### src/rtl/uart_pkg.sv
// Shared definitions for the UART transmit scheduler: FSM states, default tag prefix
// and the baud-select codes understood by the transmitter.
package uart_pkg;

  typedef enum logic [1:0] {
    IDLE = 2'd0,
    TAG  = 2'd1,
    DATA = 2'd2
  } state_e;

  localparam logic [3:0] TAG_PREFIX_DEFAULT = 4'hA;

  typedef enum logic [1:0] {
    BAUD_SEL_0 = 2'd0,
    BAUD_SEL_1 = 2'd1,
    BAUD_SEL_2 = 2'd2,
    BAUD_SEL_3 = 2'd3
  } baud_sel_e;

endpackage

### src/rtl/uart_tx_scheduler_if.sv
// Requester-side byte-stream bus: NUM_REQ parallel valid/ready lanes plus the grant vector.
interface uart_tx_scheduler_if #(
  parameter int NUM_REQ = 4
);

  logic [8*NUM_REQ-1:0] req_data_i;
  logic [NUM_REQ-1:0]   req_valid_i;
  logic [NUM_REQ-1:0]   req_last_i;
  logic [NUM_REQ-1:0]   req_ready_o;
  logic [NUM_REQ-1:0]   grant_o;

  modport master (
    output req_data_i,
    output req_valid_i,
    output req_last_i,
    input  req_ready_o,
    input  grant_o
  );

  modport slave (
    input  req_data_i,
    input  req_valid_i,
    input  req_last_i,
    output req_ready_o,
    output grant_o
  );

endinterface

### src/rtl/uart_tx_scheduler_rr_arbiter.sv
// Combinational round-robin pick: first set request searching upward from ptr_i+1 with wrap.
module uart_rr_arbiter #(
  parameter int NUM_REQ = 4,
  parameter int IDX_W   = 2
) (
  input  logic [NUM_REQ-1:0] req_i,
  input  logic [IDX_W-1:0]   ptr_i,
  output logic [NUM_REQ-1:0] gnt_o,
  output logic [IDX_W-1:0]   idx_o
);

  logic             found;
  logic [IDX_W-1:0] k;

  always_comb begin
    gnt_o = '0;
    idx_o = '0;
    found = 1'b0;
    k     = '0;
    for (int i = 1; i <= NUM_REQ; i++) begin
      k = IDX_W'((int'(ptr_i) + i) % NUM_REQ);
      if (!found && req_i[k]) begin
        found    = 1'b1;
        gnt_o[k] = 1'b1;
        idx_o    = k;
      end
    end
  end

endmodule

### src/rtl/uart_tx_scheduler.sv
// Packet-granular round-robin scheduler feeding one UART transmitter, with optional
// per-burst tag byte, burst-length limit, buffer-full throttling and baud ownership.
module uart_tx_scheduler
  import uart_pkg::*;
#(
  parameter int         NUM_REQ    = 4,
  parameter logic [3:0] TAG_PREFIX = TAG_PREFIX_DEFAULT
) (
  input  logic                      clock_i,
  input  logic                      reset_n_i,
  uart_tx_scheduler_if.slave        req_if,
  input  logic [1:0]                cfg_baudrate_select_i,
  input  logic                      cfg_tag_en_i,
  input  logic [7:0]                cfg_max_burst_i,
  output logic [7:0]                data_o,
  output logic                      data_write_o,
  input  logic                      data_buffer_full_i,
  output logic [1:0]                baudrate_select_o,
  output logic                      busy_o
);

  localparam int IDX_W = (NUM_REQ > 1) ? $clog2(NUM_REQ) : 1;

  state_e             state_q, state_d;
  logic [IDX_W-1:0]   ptr_q, ptr_d;
  logic [IDX_W-1:0]   idx_q, idx_d;
  logic [NUM_REQ-1:0] grant_q, grant_d;
  logic               tag_en_q, tag_en_d;
  logic [7:0]         max_burst_q, max_burst_d;
  logic [7:0]         cnt_q, cnt_d;
  logic [7:0]         data_q, data_d;
  logic               write_q, write_d;
  logic [1:0]         baud_q, baud_d;

  logic [NUM_REQ-1:0] arb_gnt;
  logic [IDX_W-1:0]   arb_idx;
  logic [NUM_REQ-1:0] req_ready;
  logic               accept;
  logic [7:0]         cnt_inc;
  logic               last_hit;
  logic               lim_hit;

  uart_rr_arbiter #(
    .NUM_REQ (NUM_REQ),
    .IDX_W   (IDX_W)
  ) u_arb (
    .req_i (req_if.req_valid_i),
    .ptr_i (ptr_q),
    .gnt_o (arb_gnt),
    .idx_o (arb_idx)
  );

  always_ff @(posedge clock_i) begin
    if (!reset_n_i) begin
      state_q     <= IDLE;
      ptr_q       <= IDX_W'(NUM_REQ - 1);
      idx_q       <= '0;
      grant_q     <= '0;
      tag_en_q    <= 1'b0;
      max_burst_q <= '0;
      cnt_q       <= '0;
      data_q      <= '0;
      write_q     <= 1'b0;
      baud_q      <= BAUD_SEL_0;
    end else begin
      state_q     <= state_d;
      ptr_q       <= ptr_d;
      idx_q       <= idx_d;
      grant_q     <= grant_d;
      tag_en_q    <= tag_en_d;
      max_burst_q <= max_burst_d;
      cnt_q       <= cnt_d;
      data_q      <= data_d;
      write_q     <= write_d;
      baud_q      <= baud_d;
    end
  end

  always_comb begin
    state_d     = state_q;
    ptr_d       = ptr_q;
    idx_d       = idx_q;
    grant_d     = grant_q;
    tag_en_d    = tag_en_q;
    max_burst_d = max_burst_q;
    cnt_d       = cnt_q;
    data_d      = data_q;
    write_d     = 1'b0;
    baud_d      = baud_q;
    req_ready   = '0;
    accept      = 1'b0;
    cnt_inc     = cnt_q + 8'd1;
    last_hit    = req_if.req_last_i[idx_q];
    lim_hit     = (max_burst_q != 8'd0) && (cnt_inc == max_burst_q);

    case (state_q)
      IDLE: begin
        // Baud only follows the config while no burst is in flight.
        baud_d = cfg_baudrate_select_i;
        if (|req_if.req_valid_i) begin
          grant_d     = arb_gnt;
          idx_d       = arb_idx;
          tag_en_d    = cfg_tag_en_i;
          max_burst_d = cfg_max_burst_i;
          cnt_d       = '0;
          state_d     = cfg_tag_en_i ? TAG : DATA;
        end
      end

      TAG: begin
        if (!data_buffer_full_i) begin
          data_d  = {TAG_PREFIX, 4'(idx_q)};
          write_d = 1'b1;
          state_d = DATA;
        end
      end

      DATA: begin
        req_ready = grant_q & {NUM_REQ{~data_buffer_full_i}};
        accept    = req_if.req_valid_i[idx_q] & ~data_buffer_full_i;
        if (accept) begin
          data_d  = req_if.req_data_i[{idx_q, 3'b000} +: 8];
          write_d = 1'b1;
          cnt_d   = (cnt_q == 8'hFF) ? cnt_q : cnt_inc;
          if (last_hit || lim_hit) begin
            ptr_d   = idx_q;
            grant_d = '0;
            state_d = IDLE;
          end
        end
      end

      default: begin
        state_d = IDLE;
        grant_d = '0;
      end
    endcase
  end

  assign req_if.req_ready_o = req_ready;
  assign req_if.grant_o     = grant_q;
  assign data_o             = data_q;
  assign data_write_o       = write_q;
  assign baudrate_select_o  = baud_q;
  assign busy_o             = (state_q != IDLE);

endmodule

### src/flat_wrapper.sv
// flat-port wrapper written by rule: the top's interface ports become plain ports
module uart_tx_scheduler_flat import uart_pkg::*;
#(
  parameter int         NUM_REQ    = 4,
  parameter logic [3:0] TAG_PREFIX = TAG_PREFIX_DEFAULT
)
  (clock_i, reset_n_i, cfg_baudrate_select_i, cfg_tag_en_i, cfg_max_burst_i, data_o, data_write_o, data_buffer_full_i, baudrate_select_o, busy_o, req_if_req_data_i, req_if_req_valid_i, req_if_req_last_i, req_if_req_ready_o, req_if_grant_o);
  uart_tx_scheduler_if #(.NUM_REQ(NUM_REQ)) req_if_i ();
  input  logic clock_i;
  input  logic reset_n_i;
  input  logic [1:0] cfg_baudrate_select_i;
  input  logic cfg_tag_en_i;
  input  logic [7:0] cfg_max_burst_i;
  output logic [7:0] data_o;
  output logic data_write_o;
  input  logic data_buffer_full_i;
  output logic [1:0] baudrate_select_o;
  output logic busy_o;
  input wire logic [$bits(req_if_i.req_data_i)-1:0] req_if_req_data_i;
  input wire logic [$bits(req_if_i.req_valid_i)-1:0] req_if_req_valid_i;
  input wire logic [$bits(req_if_i.req_last_i)-1:0] req_if_req_last_i;
  output wire logic [$bits(req_if_i.req_ready_o)-1:0] req_if_req_ready_o;
  output wire logic [$bits(req_if_i.grant_o)-1:0] req_if_grant_o;
  assign req_if_i.req_data_i = req_if_req_data_i;
  assign req_if_i.req_valid_i = req_if_req_valid_i;
  assign req_if_i.req_last_i = req_if_req_last_i;
  assign req_if_req_ready_o = req_if_i.req_ready_o;
  assign req_if_grant_o = req_if_i.grant_o;
  uart_tx_scheduler #(.NUM_REQ(NUM_REQ), .TAG_PREFIX(TAG_PREFIX)) u_core (.clock_i(clock_i), .reset_n_i(reset_n_i), .req_if(req_if_i), .cfg_baudrate_select_i(cfg_baudrate_select_i), .cfg_tag_en_i(cfg_tag_en_i), .cfg_max_burst_i(cfg_max_burst_i), .data_o(data_o), .data_write_o(data_write_o), .data_buffer_full_i(data_buffer_full_i), .baudrate_select_o(baudrate_select_o), .busy_o(busy_o));
endmodule
### config.mk
export PLATFORM = ihp-sg13g2
export DESIGN_NAME = uart_tx_scheduler_flat
export DESIGN_NICKNAME = d
export VERILOG_FILES = /design/src/rtl/uart_pkg.sv /design/src/rtl/uart_tx_scheduler_if.sv /design/src/rtl/uart_tx_scheduler_rr_arbiter.sv /design/src/rtl/uart_tx_scheduler.sv /design/src/flat_wrapper.sv
export SDC_FILE = /design/constraint.sdc
export NUM_CORES = 1
export LEC_CHECK = 0
export ABC_AREA = 1
export ABC_CLOCK_PERIOD_IN_PS = 2100
export BUFFER_PORTS_ARGS = -buffer_cell sg13g2_buf_2
export CORE_AREA = 25 25 133 136
export DETAILED_ROUTE_END_ITERATION = 12
export DIE_AREA = 0 0 158 161
export MAX_ROUTING_LAYER = Metal4
export SLEW_MARGIN = 20
export SYNTH_ARGS = -nofsm -noshare
export SYNTH_HDL_FRONTEND = slang
export SYNTH_SLANG_ARGS = --single-unit
### constraint.sdc
create_clock -name clock_i -period 2.1 [get_ports clock_i]
set_input_delay 0.21 -clock clock_i [delete_from_list [all_inputs] [get_ports clock_i]]
set_output_delay 0.21 -clock clock_i [all_outputs]
set_load 0.005 [all_outputs]
======== Yosys cells after proc, flatten, opt, wreduce, memory -nomap -nowiden ========
Cells that the tools add are included.
word-level totals
  flip-flop bits (word level) ............. 37
  input port bits ......................... 54
  word-level logic and storage cells ...... 116
cells by class
  $add $sub $neg .......................... 5
  order comparisons ....................... 9
  equality and inequality tests ........... 9
  shifts and indexed selects .............. 1
  mux-type cells .......................... 52
  bitwise logic cells ..................... 7
  reductions and logical operators ........ 24
operators by type and width
  operator                                                                 count
  8-bit two-way mux                                                        5
  4-bit two-way mux                                                        8
  8-bit case mux with 2 select lines                                       2
  32-bit by 6-bit indexed part select with 8-bit output                    1
  2-bit two-way mux                                                        9
  2-bit by 3-bit < comparator with 1-bit output, second input constant     5
  1-bit two-way mux                                                        15
  1-bit binary-select mux with 2-bit select                                6
  4-bit OR                                                                 3
  4-bit case mux with 3 select lines                                       1
  4-bit AND reduction                                                      3
  8-bit by 1-bit adder with 8-bit output, second input constant            1
  1-bit demux with 2-bit select                                            4
  8-bit == test                                                            1
  8-bit == test, second input constant                                     1
  2-bit by 1-bit >= comparator with 1-bit output, second input constant    4
  1-bit logical AND                                                        8
  8-bit nonzero test                                                       1
  2-bit by 1-bit inequality test with 1-bit output, second input constant  3
  2-bit case mux with 3 select lines                                       1
  3-bit AND reduction                                                      2
  2-bit nonzero test                                                       3
  2-bit by 1-bit adder with 2-bit output, second input constant            2
  2-bit adder, second input constant                                       2
  12 further kinds                                                         16

======== Logic depth before layout (Yosys ltp) ========
Gate-level depths: netlist of the first run.
  word-level depth ........................ 15
  gate-level depth with buffers ........... 15
  mapped depth without buffers ............ 15

======== Hierarchy ========
A second synthesis of the first run with hierarchy kept.
second synthesis, totals
  cell total of the unflattened synthesis .. 386
  area total of the unflattened synthesis .. 4,817.0 um^2
by module, submodules not included
  module             times used  cells each  area each (um^2)
  uart_tx_scheduler  1           306         4,103.9
  uart_rr_arbiter    1           80          713.1

======== Least setup slack after synthesis of the first run ========
Ideal clock, no wire load.
  kind .................................... register to register
  start point ............................. register u_core.cnt_q[0]
  end point ............................... register u_core.grant_q[0], in the netlist u_core.req_if.grant_o[0]
  setup time .............................. 0.118 ns
  arrival time ............................ 1.268 ns
  required time ........................... 1.982 ns
  path slack .............................. 0.714 ns
  cell stages (with the launch flop) ...... 13
  buffers on the path ..................... 0
  period minus slack after synthesis ...... 1.386 ns
  path through ............................ dfrbpq_1 nand3_1 nor3_2 nand3_1 nand2_1 nand2_1 nand2_1 nor2_1 nand3_1 nand3_1 nand2_2 nand2_1 nor2b_1
between the ends
  longest elaborated chain between the ends .. 6
RTL lines
  item                                                               RTL line                  RTL
  start, declared                                                    uart_tx_scheduler.sv:30   logic [7:0] cnt_q, cnt_d;
  start signal, assigned                                             uart_tx_scheduler.sv:72   cnt_q <= cnt_d;
  8-bit by 1-bit adder with 8-bit output                             uart_tx_scheduler.sv:92   cnt_inc = cnt_q + 8'd1;
  8-bit == test                                                      uart_tx_scheduler.sv:94   lim_hit = (max_burst_q != 8'd0) && (cnt_inc == max_burst_q);
  1-bit logical AND                                                  uart_tx_scheduler.sv:94
  1-bit logical OR                                                   uart_tx_scheduler.sv:125  if (last_hit || lim_hit) begin
  2-bit by 1-bit inequality test with 1-bit output (no source line)  -
  4-bit AND reduction (no source line)                               -
  end signal, assigned                                               uart_tx_scheduler.sv:69   grant_q <= grant_d;
  end, declared                                                      uart_tx_scheduler.sv:27   logic [NUM_REQ-1:0] grant_q, grant_d;
Every way passes these cells.
A chain may end at the register's enable or synchronous reset.

======== Final worst setup path of the first run ========
  start point ............................. register u_core.ptr_q[0]
  end point ............................... register u_core.grant_q[3], in the netlist u_core.req_if.grant_o[3]
between the ends
  longest elaborated chain between the ends .. 15
  elaborated cells on any way between the ends .. 50
RTL lines
  item                                                                                                    RTL line                            RTL
  start, declared                                                                                         uart_tx_scheduler.sv:25             logic [IDX_W-1:0] ptr_q, ptr_d;
  start signal, assigned                                                                                  uart_tx_scheduler.sv:56             ptr_q <= IDX_W'(NUM_REQ - 1);
  start signal, assigned                                                                                  uart_tx_scheduler.sv:67             ptr_q <= ptr_d;
  parallel branches: the longest is 12 deep, another holds 2-bit by 3-bit < comparator with 1-bit output  -
  4-bit two-way mux *                                                                                     uart_tx_scheduler_rr_arbiter.sv:22  if (!found && req_i[k]) begin
  4-bit two-way mux *                                                                                     uart_tx_scheduler.sv:100            if (|req_if.req_valid_i) begin
  4-bit case mux with 3 select lines *                                                                    uart_tx_scheduler.sv:96             case (state_q)
Mark *: on every way between the ends. The select of a mux whose other input is x is not followed.

==> flow_summary.ini, run 1 <==
[grt]
grt_pass1_wl_um = 16100
antenna_found_initial = 0
grt_use_total = 0.0778
grt.overflow.total = 0
first_global_vias = 2646
grt_max_degree = 9

[setup_path]
path_class = reg -> reg
critPathArrivalTime_ns = 1.81
critical_path_required_ns = 2.21
end_kind = register
critical_path.startpoint_type = register
crit_fanout = 8

[final_layout]
antennaDiodeCount = 0
synthToLayoutAreaGrowth_pct = 23.6
fin_area_um2 = 5600
fin_util = 0.492
drive_gt1_frac = 0.189
finish.net_count = 528
fin_cells = 475
fillers = 742

[power]
pwr-share-clk = 0.116
switching_share = 0.338
combPwrFrac = 0.405
pwr-share-seq = 0.479
p_sw_mw = 0.954
ir_worst_vdd_v = 0.00767
power.internal_mw = 1.87
finalPower_mw = 2.82
p_leak_nw = 375
p_per_area_nw_per_um2 = 504

[yosys]
synthDistinctLibCells = 25
synth.cell_area_um2 = 4530
syn-instance-count = 352
yosys.area_share.simple = 0.275
yosysWarnings = 1
yosysTopAreaCell = dfrbpq_1
ys_top_cells_by_area = dfrbpq_1, o21ai_1, nand2_1, inv_1, a21oi_1
synth_top_area_share = 0.400
yosysMostFrequentCell = nand2_1
syn_area_per_cell_um2 = 12.9
yosys-top-cells-count = nand2_1, inv_1, o21ai_1
synth_comb_area_leader = simple AND/OR/NAND/NOR gates
ys_ff_latch = 37
synth_xor_area_frac = 0.0289
synth_compound_area_frac = 0.178
yosys-mux-area-fraction = 0.0361
ys.flop_type = dfrbpq_1
seq_area_frac_synth = 0.400

[routing]
vias = 2532
wl_per_cell_um = 21.9
ant_nets = 0
metal2Wirelength_um = 5450
vias_per_cell = 5.33
route.metal3.wl_um = 4810
drc = 0
drtPass1Iterations = 4
wl_um = 10400
dr_wl_metal4_um = 139
initialDrtViolationCount = 94

[floorplanning]
pin_count = 74
die_area_um2 = 25400
dieWidth_um = 158
start_util = 0.398
num_rows = 28
core-area_um2 = 11400
tap_cells = 0
die_h_um = 161

[sta]
rsz0062_at_grt = no
worst_pin_slew_ns = 0.372
hold_violations = 0
drv_fanout = 0
hold-worst-slack_ns = 0.153
fin_crit_ns = 1.70
finalCritPeriodShare = 0.811
layout_setup_ws_ns = 0.397
skew_ns = 0.00625
slew_headroom = 0.852
finalSetupViolCount = 0
finalSetupTns_ns = 0
fmax_mhz = 587
drv_slew = 0

[clock_tree]
cts.clk_slew.worst_paths_ns = 0.04
htreeDepth = 3
cts_root_buffer = buf_4
cts_buffer_depth = 2
clk_latency_ns = 0.22
postCtsSetupBuffers = 0
cts_resized = 0
hold_buffers = 0
tritoncts = done
cts.sinks = 37
cts_buffers = 9

[placed_design]
gp_congestion = 0.654
place_ws_ns = 0.424
placed_area_um2 = 5450
dpl.hpwl_um = 8690
port_buffers = 73
place_inst = 463

[run]
drv_cap = 0

[run_status]
status = finished clean

[worst_hold_path]
holdCritPathClass = in -> reg
-- worst max-delay path: stages (launching register included) --
cell,delay (ns)
dfrbpq_1,0.27
buf_1,0.19
o21ai_1,0.13
mux2_1,0.17
nor3_1,0.31
nand2_1,0.10
nor2b_1,0.09
o21ai_1,0.09
nand2_1,0.07
nand3_1,0.05
nor2b_1,0.10
-- per-layer routing --
| metal | GRT usage | part of all wire |
|---|---|---|
| Metal2 | 0.137 | 0.52 |
| Metal3 | 0.0925 | 0.46 |
| Metal4 | 0 | 0.013 |
| Metal5 | - | 0 |
-- flip-flops by register name, summed over array words and instances (netlist names) --
signal                    flops
u_core.baudrate_select_o      2
u_core.cnt_q                  8
u_core.data_o                 8
u_core.data_write_o           1
u_core.idx_q                  2
u_core.max_burst_q            8
u_core.ptr_q                  2
u_core.req_if.grant_o         4
u_core.state_q                2
-- final cells by class --
cell class / count / area (um^2) / share of cell area
Inverter: 51 / 278 / 0.0496
Clock inverter: 3 / 16.3 / 0.00292
Clock buffer: 9 / 131 / 0.0233
Timing Repair Buffer: 85 / 749 / 0.134
Tie cell: 37 / 269 / 0.0480
Multi-Input combinational cell: 253 / 2340 / 0.418
Sequential cell: 37 / 1810 / 0.324
-- cell usage in the layout, fill, tap and decap left out, types with 3 or more instances in the layout --
master    synthesis  final
nor3_1           10     10
nand2b_1         11     11
nand2_1          57     57
a221oi_1          3      3
buf_4             2      9
nand3_1          22     22
a21oi_1          27     27
nor2_1           26     26
o21ai_1          46     46
xnor2_1           7      7
nor2_2            3      3
and2_1            4      4
buf_1             8     12
inv_1            51     54
nor2b_1          10     10
tiehi             1     37
dfrbpq_1         37     37
mux2_1            9      9
a22oi_1           8      8
buf_2             0     73
-- power by group through the flow --
stage                     sequential (mW)  clock [mW]  combinational, mW
after floorplan                      1.33           0              0.841
after global placement               1.37           0               1.12
after detailed placement             1.37           0               1.14
after CTS                            1.36       0.337               1.15
after global routing                 1.37       0.366               1.30
final                                1.35       0.326               1.14
-- final timing paths --
kind / startpoint / endpoint / slack (ns) / cells after the start
max: u_core.ptr_q[0]$_SDFFE_PN1P_ / u_core.req_if.grant_o[3]$_SDFFE_PN0P_ / 0.40 / 10
min: cfg_baudrate_select_i[1] / u_core.baudrate_select_o[1]$_SDFFE_PN0P_ / 0.15 / 3
max reg2reg: u_core.ptr_q[0]$_SDFFE_PN1P_ / u_core.req_if.grant_o[3]$_SDFFE_PN0P_ / 0.40 / 10
min reg2reg: u_core.data_o[3]$_SDFFE_PN0P_ / u_core.data_o[3]$_SDFFE_PN0P_ / 0.29 / 2
-- cell families (layout without fill, tap and decap cells) --
group,count (synthesis),in the layout
and+or+nand+nor,150,150
AOI/OAI and AO/OA,85,85
buffers and inverters,61,148
DFF,37,37
xor gates and xnor gates,9,9
muxes,9,9
other,1,37
Note: power is estimated with default switching activity, not from simulation.
==> inputs of run 2 (changes only) <==
--- a/config.mk
+++ b/config.mk
@@ -6,7 +6,7 @@
 export NUM_CORES = 1
 export LEC_CHECK = 0
 export ABC_AREA = 1
-export ABC_CLOCK_PERIOD_IN_PS = 2100
+export ABC_CLOCK_PERIOD_IN_PS = 1620
 export BUFFER_PORTS_ARGS = -buffer_cell sg13g2_buf_2
 export CORE_AREA = 25 25 133 136
 export DETAILED_ROUTE_END_ITERATION = 12
==> constraint.sdc (replaced) <==
create_clock -name clock_i -period 1.62 [get_ports clock_i]
set_input_delay 0.162 -clock clock_i [delete_from_list [all_inputs] [get_ports clock_i]]
set_output_delay 0.162 -clock clock_i [all_outputs]
set_load 0.005 [all_outputs]
==> flow_summary.ini, run 2 (synthesis results as in run 1) <==
[sta]
worst_pin_slew_ns = 0.293
rsz0062_at_grt = yes
drv_slew = 0
finalCritPeriodShare = 0.976
drv_fanout = 0
skew_ns = 0.00793
finalSetupViolCount = 0
slew_headroom = 0.883
fin_crit_ns = 1.58
fmax_mhz = 632
hold_violations = 0

[grt]
grt.overflow.total = 0
antenna_found_initial = 0
grt_pass1_wl_um = 15900
first_global_vias = 2635
grt_use_total = 0.0776
grt_max_degree = 9

[power]
p_leak_nw = 364
p_per_area_nw_per_um2 = 645
ir_worst_vdd_v = 0.00522
finalPower_mw = 3.75

[routing]
vias = 2604
initialDrtViolationCount = 171
wl_per_cell_um = 21.0
drtPass1Iterations = 4
vias_per_cell = 5.21
wl_um = 10500
drc = 0
ant_nets = 0

[run_status]
status = finished clean

[clock_tree]
cts.clk_slew.worst_paths_ns = 0.04
cts_root_buffer = buf_4
hold_buffers = 0
cts_buffer_depth = 2
tritoncts = done
htreeDepth = 3
cts.sinks = 37
cts_buffers = 9
clk_latency_ns = 0.23

[placed_design]
gp_congestion = 0.657
placed_area_um2 = 5530
port_buffers = 73
dpl.hpwl_um = 8610

[setup_path]
end_kind = register
slowest_stage = nand3_1
crit_chain = nand3_1 > nor3_2 > nand3_1 > buf_2 > nand2_1 > nand2_1 > nand2_1 > nor2_2 > nand3_1 > nand3_1 > buf_1 > nand3_1 > nand2_1 > nor2b_1
path_class = reg -> reg
max_stage_delay_ns = 0.21
crit_fanout = 6
crit_family = simple AND/OR/NAND/NOR gates
critical_path.startpoint_type = register
rrSetupSlack_ns = 0.04
critical_path_required_ns = 1.73
path_buf_inv = 2
critPathMostFrequentCell = nand3_1
critPathArrivalTime_ns = 1.69

[floorplanning]
start_util = 0.398
pin_count = 74
num_rows = 28
dieWidth_um = 158
die_area_um2 = 25400
core-area_um2 = 11400
die_h_um = 161
tap_cells = 0

[final_layout]
antennaDiodeCount = 0
finish.net_count = 553
final_cell_mix = buf_2, inv_1, nand2_1
multi_input_area_um2 = 2370
fin_util = 0.511
drive_gt1_frac = 0.204
ff_latch_area_um2 = 1820
fin_area_um2 = 5810
fillers = 731
synthToLayoutAreaGrowth_pct = 28.4
final_common_cell = buf_2

[worst_hold_path]
holdCritPathClass = in -> reg

[run]
drv_cap = 0
==> run 2: cell count changes in the layout (fill, tap and decap cells not counted), sizes merged <==
cell and delta:
buf +25
==> run 2: final timing paths <==
kind	start	endpoint	cells past startpoint
worst min register to register	u_core.data_o[4]$_SDFFE_PN0P_	u_core.data_o[4]$_SDFFE_PN0P_	2
worst max register to register	u_core.cnt_q[1]$_SDFFE_PN0P_	u_core.req_if.grant_o[2]$_SDFFE_PN0P_	14
worst min-delay path	cfg_baudrate_select_i[0]	u_core.baudrate_select_o[0]$_SDFFE_PN0P_	3
worst max-delay path	u_core.cnt_q[1]$_SDFFE_PN0P_	u_core.req_if.grant_o[2]$_SDFFE_PN0P_	14
==> run 2: layout make-up <==
| class | count | share of cell area |
|---|---|---|
| flip-flops and latches | 37 | 0.313 |
| clock inverters | 3 | 0.00281 |
| clock buffers | 9 | 0.0225 |
| tie cells | 37 | 0.0462 |
| multi-input cells | 253 | 0.407 |
| repair buffers | 110 | 0.161 |
| inverters | 51 | 0.0478 |
==> run 2: worst register-to-register path, stage delays in order, from the launching register on <==
cell,delay [ns]
dfrbpq_2,0.20
nand3_1,0.15
nor3_2,0.16
nand3_1,0.12
buf_2,0.12
nand2_1,0.05
nand2_1,0.05
nand2_1,0.05
nor2_2,0.03
nand3_1,0.05
nand3_1,0.21
buf_1,0.13
nand3_1,0.05
nand2_1,0.06
nor2b_1,0.05
==> run 2: per-stage QoR <==
step	instances	hold WS [ns]	setup TNS (ns)	worst slack (ns)
2_1_floorplan	388	0.262	0	0.234
3_3_place_gp	474	0.279	0	0.0667
3_5_place_dp	474	0.281	0	0.00445
4_1_cts	488	0.0857	0	0.0261
5_1_grt	500	0.0847	-0.530	-0.115
6_report	500	0.101	0	0.0383
==> run 2: per-layer routing <==
metal	wire length, um	vias to the layer above	GRT usage
Metal1	-	1443	-
Metal3	4760	37	0.0927
Metal5	0	-	-
Metal4	199	0	0
Metal2	5520	1124	0.136
==> run 2: where the power goes <==
group | switching (mW) | total, mW | internal [mW]
combinational | 0.924 | 1.58 | 0.659
sequential | 0.128 | 1.74 | 1.61
clock | 0.217 | 0.426 | 0.209
total | 1.27 | 3.75 | 2.48
==> run 2: what timing repair did <==
item,in CTS,in global routing
setup buffers,2,13
cloned,0,0
pin swaps,2,11
setup endpoints to repair,1,9
gates resized for setup,0,10
==> inputs of run 3 (changes only) <==
--- a/config.mk
+++ b/config.mk
@@ -7,10 +7,10 @@
 export LEC_CHECK = 0
 export ABC_AREA = 1
 export ABC_CLOCK_PERIOD_IN_PS = 1620
-export BUFFER_PORTS_ARGS = -buffer_cell sg13g2_buf_2
-export CORE_AREA = 25 25 133 136
+export CORE_AREA = 25 25 154 119
 export DETAILED_ROUTE_END_ITERATION = 12
-export DIE_AREA = 0 0 158 161
+export DIE_AREA = 0 0 179 144
+export DONT_BUFFER_PORTS = 1
 export MAX_ROUTING_LAYER = Metal4
 export SLEW_MARGIN = 20
 export SYNTH_ARGS = -nofsm -noshare
==> flow_summary.ini, run 3 (synthesis results as in run 1) <==
[run_status]
status = finished clean

[routing]
metal2Wirelength_um = 4850
vias = 2384
drtPass1Iterations = 4
wl_um = 9870
route.metal3.wl_um = 4890
initialDrtViolationCount = 122
ant_nets = 0
dr_wl_metal4_um = 125
drc = 0
vias_per_cell = 5.68
wl_per_cell_um = 23.5

[setup_path]
crit_fanout = 7
reg2reg_depth = 13
end_kind = register
slowest_stage = dfrbpq_2
r2r-start = u_core.cnt_q[2]$_SDFFE_PN0P_
critPathArrivalTime_ns = 1.61
path_class = reg -> reg
max_stage_delay_ns = 0.20
rrSetupSlack_ns = 0.12
critical_path_required_ns = 1.73
critical_path.startpoint_type = register
r2r-end = u_core.req_if.grant_o[3]$_SDFFE_PN0P_
critPathMostFrequentCell = nand3_1
crit_chain = nand3_1 > nor3_2 > nand3_1 > nand3_1 > nand2_1 > nor2_1 > nand3_1 > nand3_1 > buf_4 > nand2_2 > nand2_1 > nand2_1 > nor2b_1

[sta]
skew_ns = 0.00479
hold_violations = 0
worst_pin_slew_ns = 0.295
slew_headroom = 0.882
finalCritPeriodShare = 0.926
layout_setup_ws_ns = 0.119
finalSetupViolCount = 0
finalSetupTns_ns = 0
fin_crit_ns = 1.50
drv_slew = 0
fmax_mhz = 666
rsz0062_at_grt = yes
drv_fanout = 0
hold-worst-slack_ns = 0.0258

[final_layout]
drive_gt1_frac = 0.0667
final_common_cell = nand2_1
ff_latch_area_um2 = 1820
final_cell_mix = nand2_1, inv_1, o21ai_1
synthToLayoutAreaGrowth_pct = 12.6
fin_cells = 420
finish.net_count = 473
multi_input_area_um2 = 2350
antennaDiodeCount = 0
fillers = 753

[grt]
grt_pass1_wl_um = 14900
grt.overflow.total = 0
grt_use_total = 0.0705
grt_max_degree = 24
first_global_vias = 2388
antenna_found_initial = 0

[floorplanning]
core-area_um2 = 11600
pin_count = 74
dieWidth_um = 179
num_rows = 24
die_area_um2 = 25800
tap_cells = 0
die_h_um = 144
start_util = 0.389

[clock_tree]
cts.clk_slew.worst_paths_ns = 0.04
cts_buffers = 9
cts_buffer_depth = 2
cts.sinks = 37
tritoncts = done
hold_buffers = 0
cts_root_buffer = buf_4
htreeDepth = 3
clk_latency_ns = 0.23

[placed_design]
place_inst = 401
gp_congestion = 0.710
dpl.hpwl_um = 8140
place_ws_ns = 0.0517
port_buffers = 0

[power]
p_leak_nw = 420
p_per_area_nw_per_um2 = 715
ir_worst_vdd_v = 0.00796
finalPower_mw = 3.65

[worst_hold_path]
holdCritPathClass = in -> reg
hold_end = u_core.ptr_q[1]$_SDFFE_PN1P_
worstHoldStart = reset_n_i
min_path_cells = 1

[run]
drv_cap = 0
-- run 3: cell count changes in the layout (fill, tap and decap cells not counted), sizes merged --
cell / before / now
buf: 119 / 39
-- run 3: worst max-delay path by stage --
stage	startpoint	cells past startpoint	slack, ns	endpoint
5_1_grt	u_core.cnt_q[2]$_SDFFE_PN0P_	13	-0.03	u_core.req_if.grant_o[3]$_SDFFE_PN0P_
4_1_cts	u_core.ptr_q[0]$_SDFFE_PN1P_	13	0.04	u_core.req_if.grant_o[2]$_SDFFE_PN0P_
2_1_floorplan	u_core.cnt_q[0]$_SDFFE_PN0P_	12	0.23	u_core.req_if.grant_o[0]$_SDFFE_PN0P_
6_report	u_core.cnt_q[2]$_SDFFE_PN0P_	13	0.12	u_core.req_if.grant_o[3]$_SDFFE_PN0P_
3_3_place_gp	u_core.ptr_q[0]$_SDFFE_PN1P_	13	0.08	u_core.req_if.grant_o[2]$_SDFFE_PN0P_
3_5_place_dp	u_core.cnt_q[1]$_SDFFE_PN0P_	12	0.05	u_core.req_if.grant_o[2]$_SDFFE_PN0P_
-- run 3: layer usage --
metal,GRT usage,up-vias,share of wire
Metal5,-,-,0
Metal2,0.111,1071,0.49
Metal4,0,0,0.013
Metal1,-,1282,-
Metal3,0.0943,31,0.50
-- run 3: what timing repair did --
action                                  in CTS  in global routing
setup buffers                                0                  7
gates resized for setup                      0                  9
endpoints found under the setup margin       0                  8
hold endpoints to repair                     0                  0
-- run 3: final cells by class --
cell class | instances | share of cell area
multi-input cells | 253 | 0.462
flip-flops and latches | 37 | 0.357
inverters | 51 | 0.0545
tie cells | 37 | 0.0527
repair buffers | 30 | 0.0449
clock buffers | 9 | 0.0256
clock inverters | 3 | 0.00320
-- run 3: power breakdown --
group | total [mW] | switching, mW | internal (mW)
combinational | 1.46 | 0.872 | 0.584
sequential | 1.76 | 0.146 | 1.62
clock | 0.427 | 0.218 | 0.209
-- run 3: critical path, delay by kind of cell, from the launching register on --
kind / cells / cell delay [ns]
buffers and inverters: 1 / 0.12
and+or+nand+nor: 12 / 1.07
DFF: 1 / 0.20
-- run 3: per-stage QoR --
step           area, um^2   util
2_1_floorplan        4790      -
3_3_place_gp         4870  0.419
3_5_place_dp         4870  0.419
4_1_cts              5020  0.431
5_1_grt              5100  0.438
6_report             5100  0.438
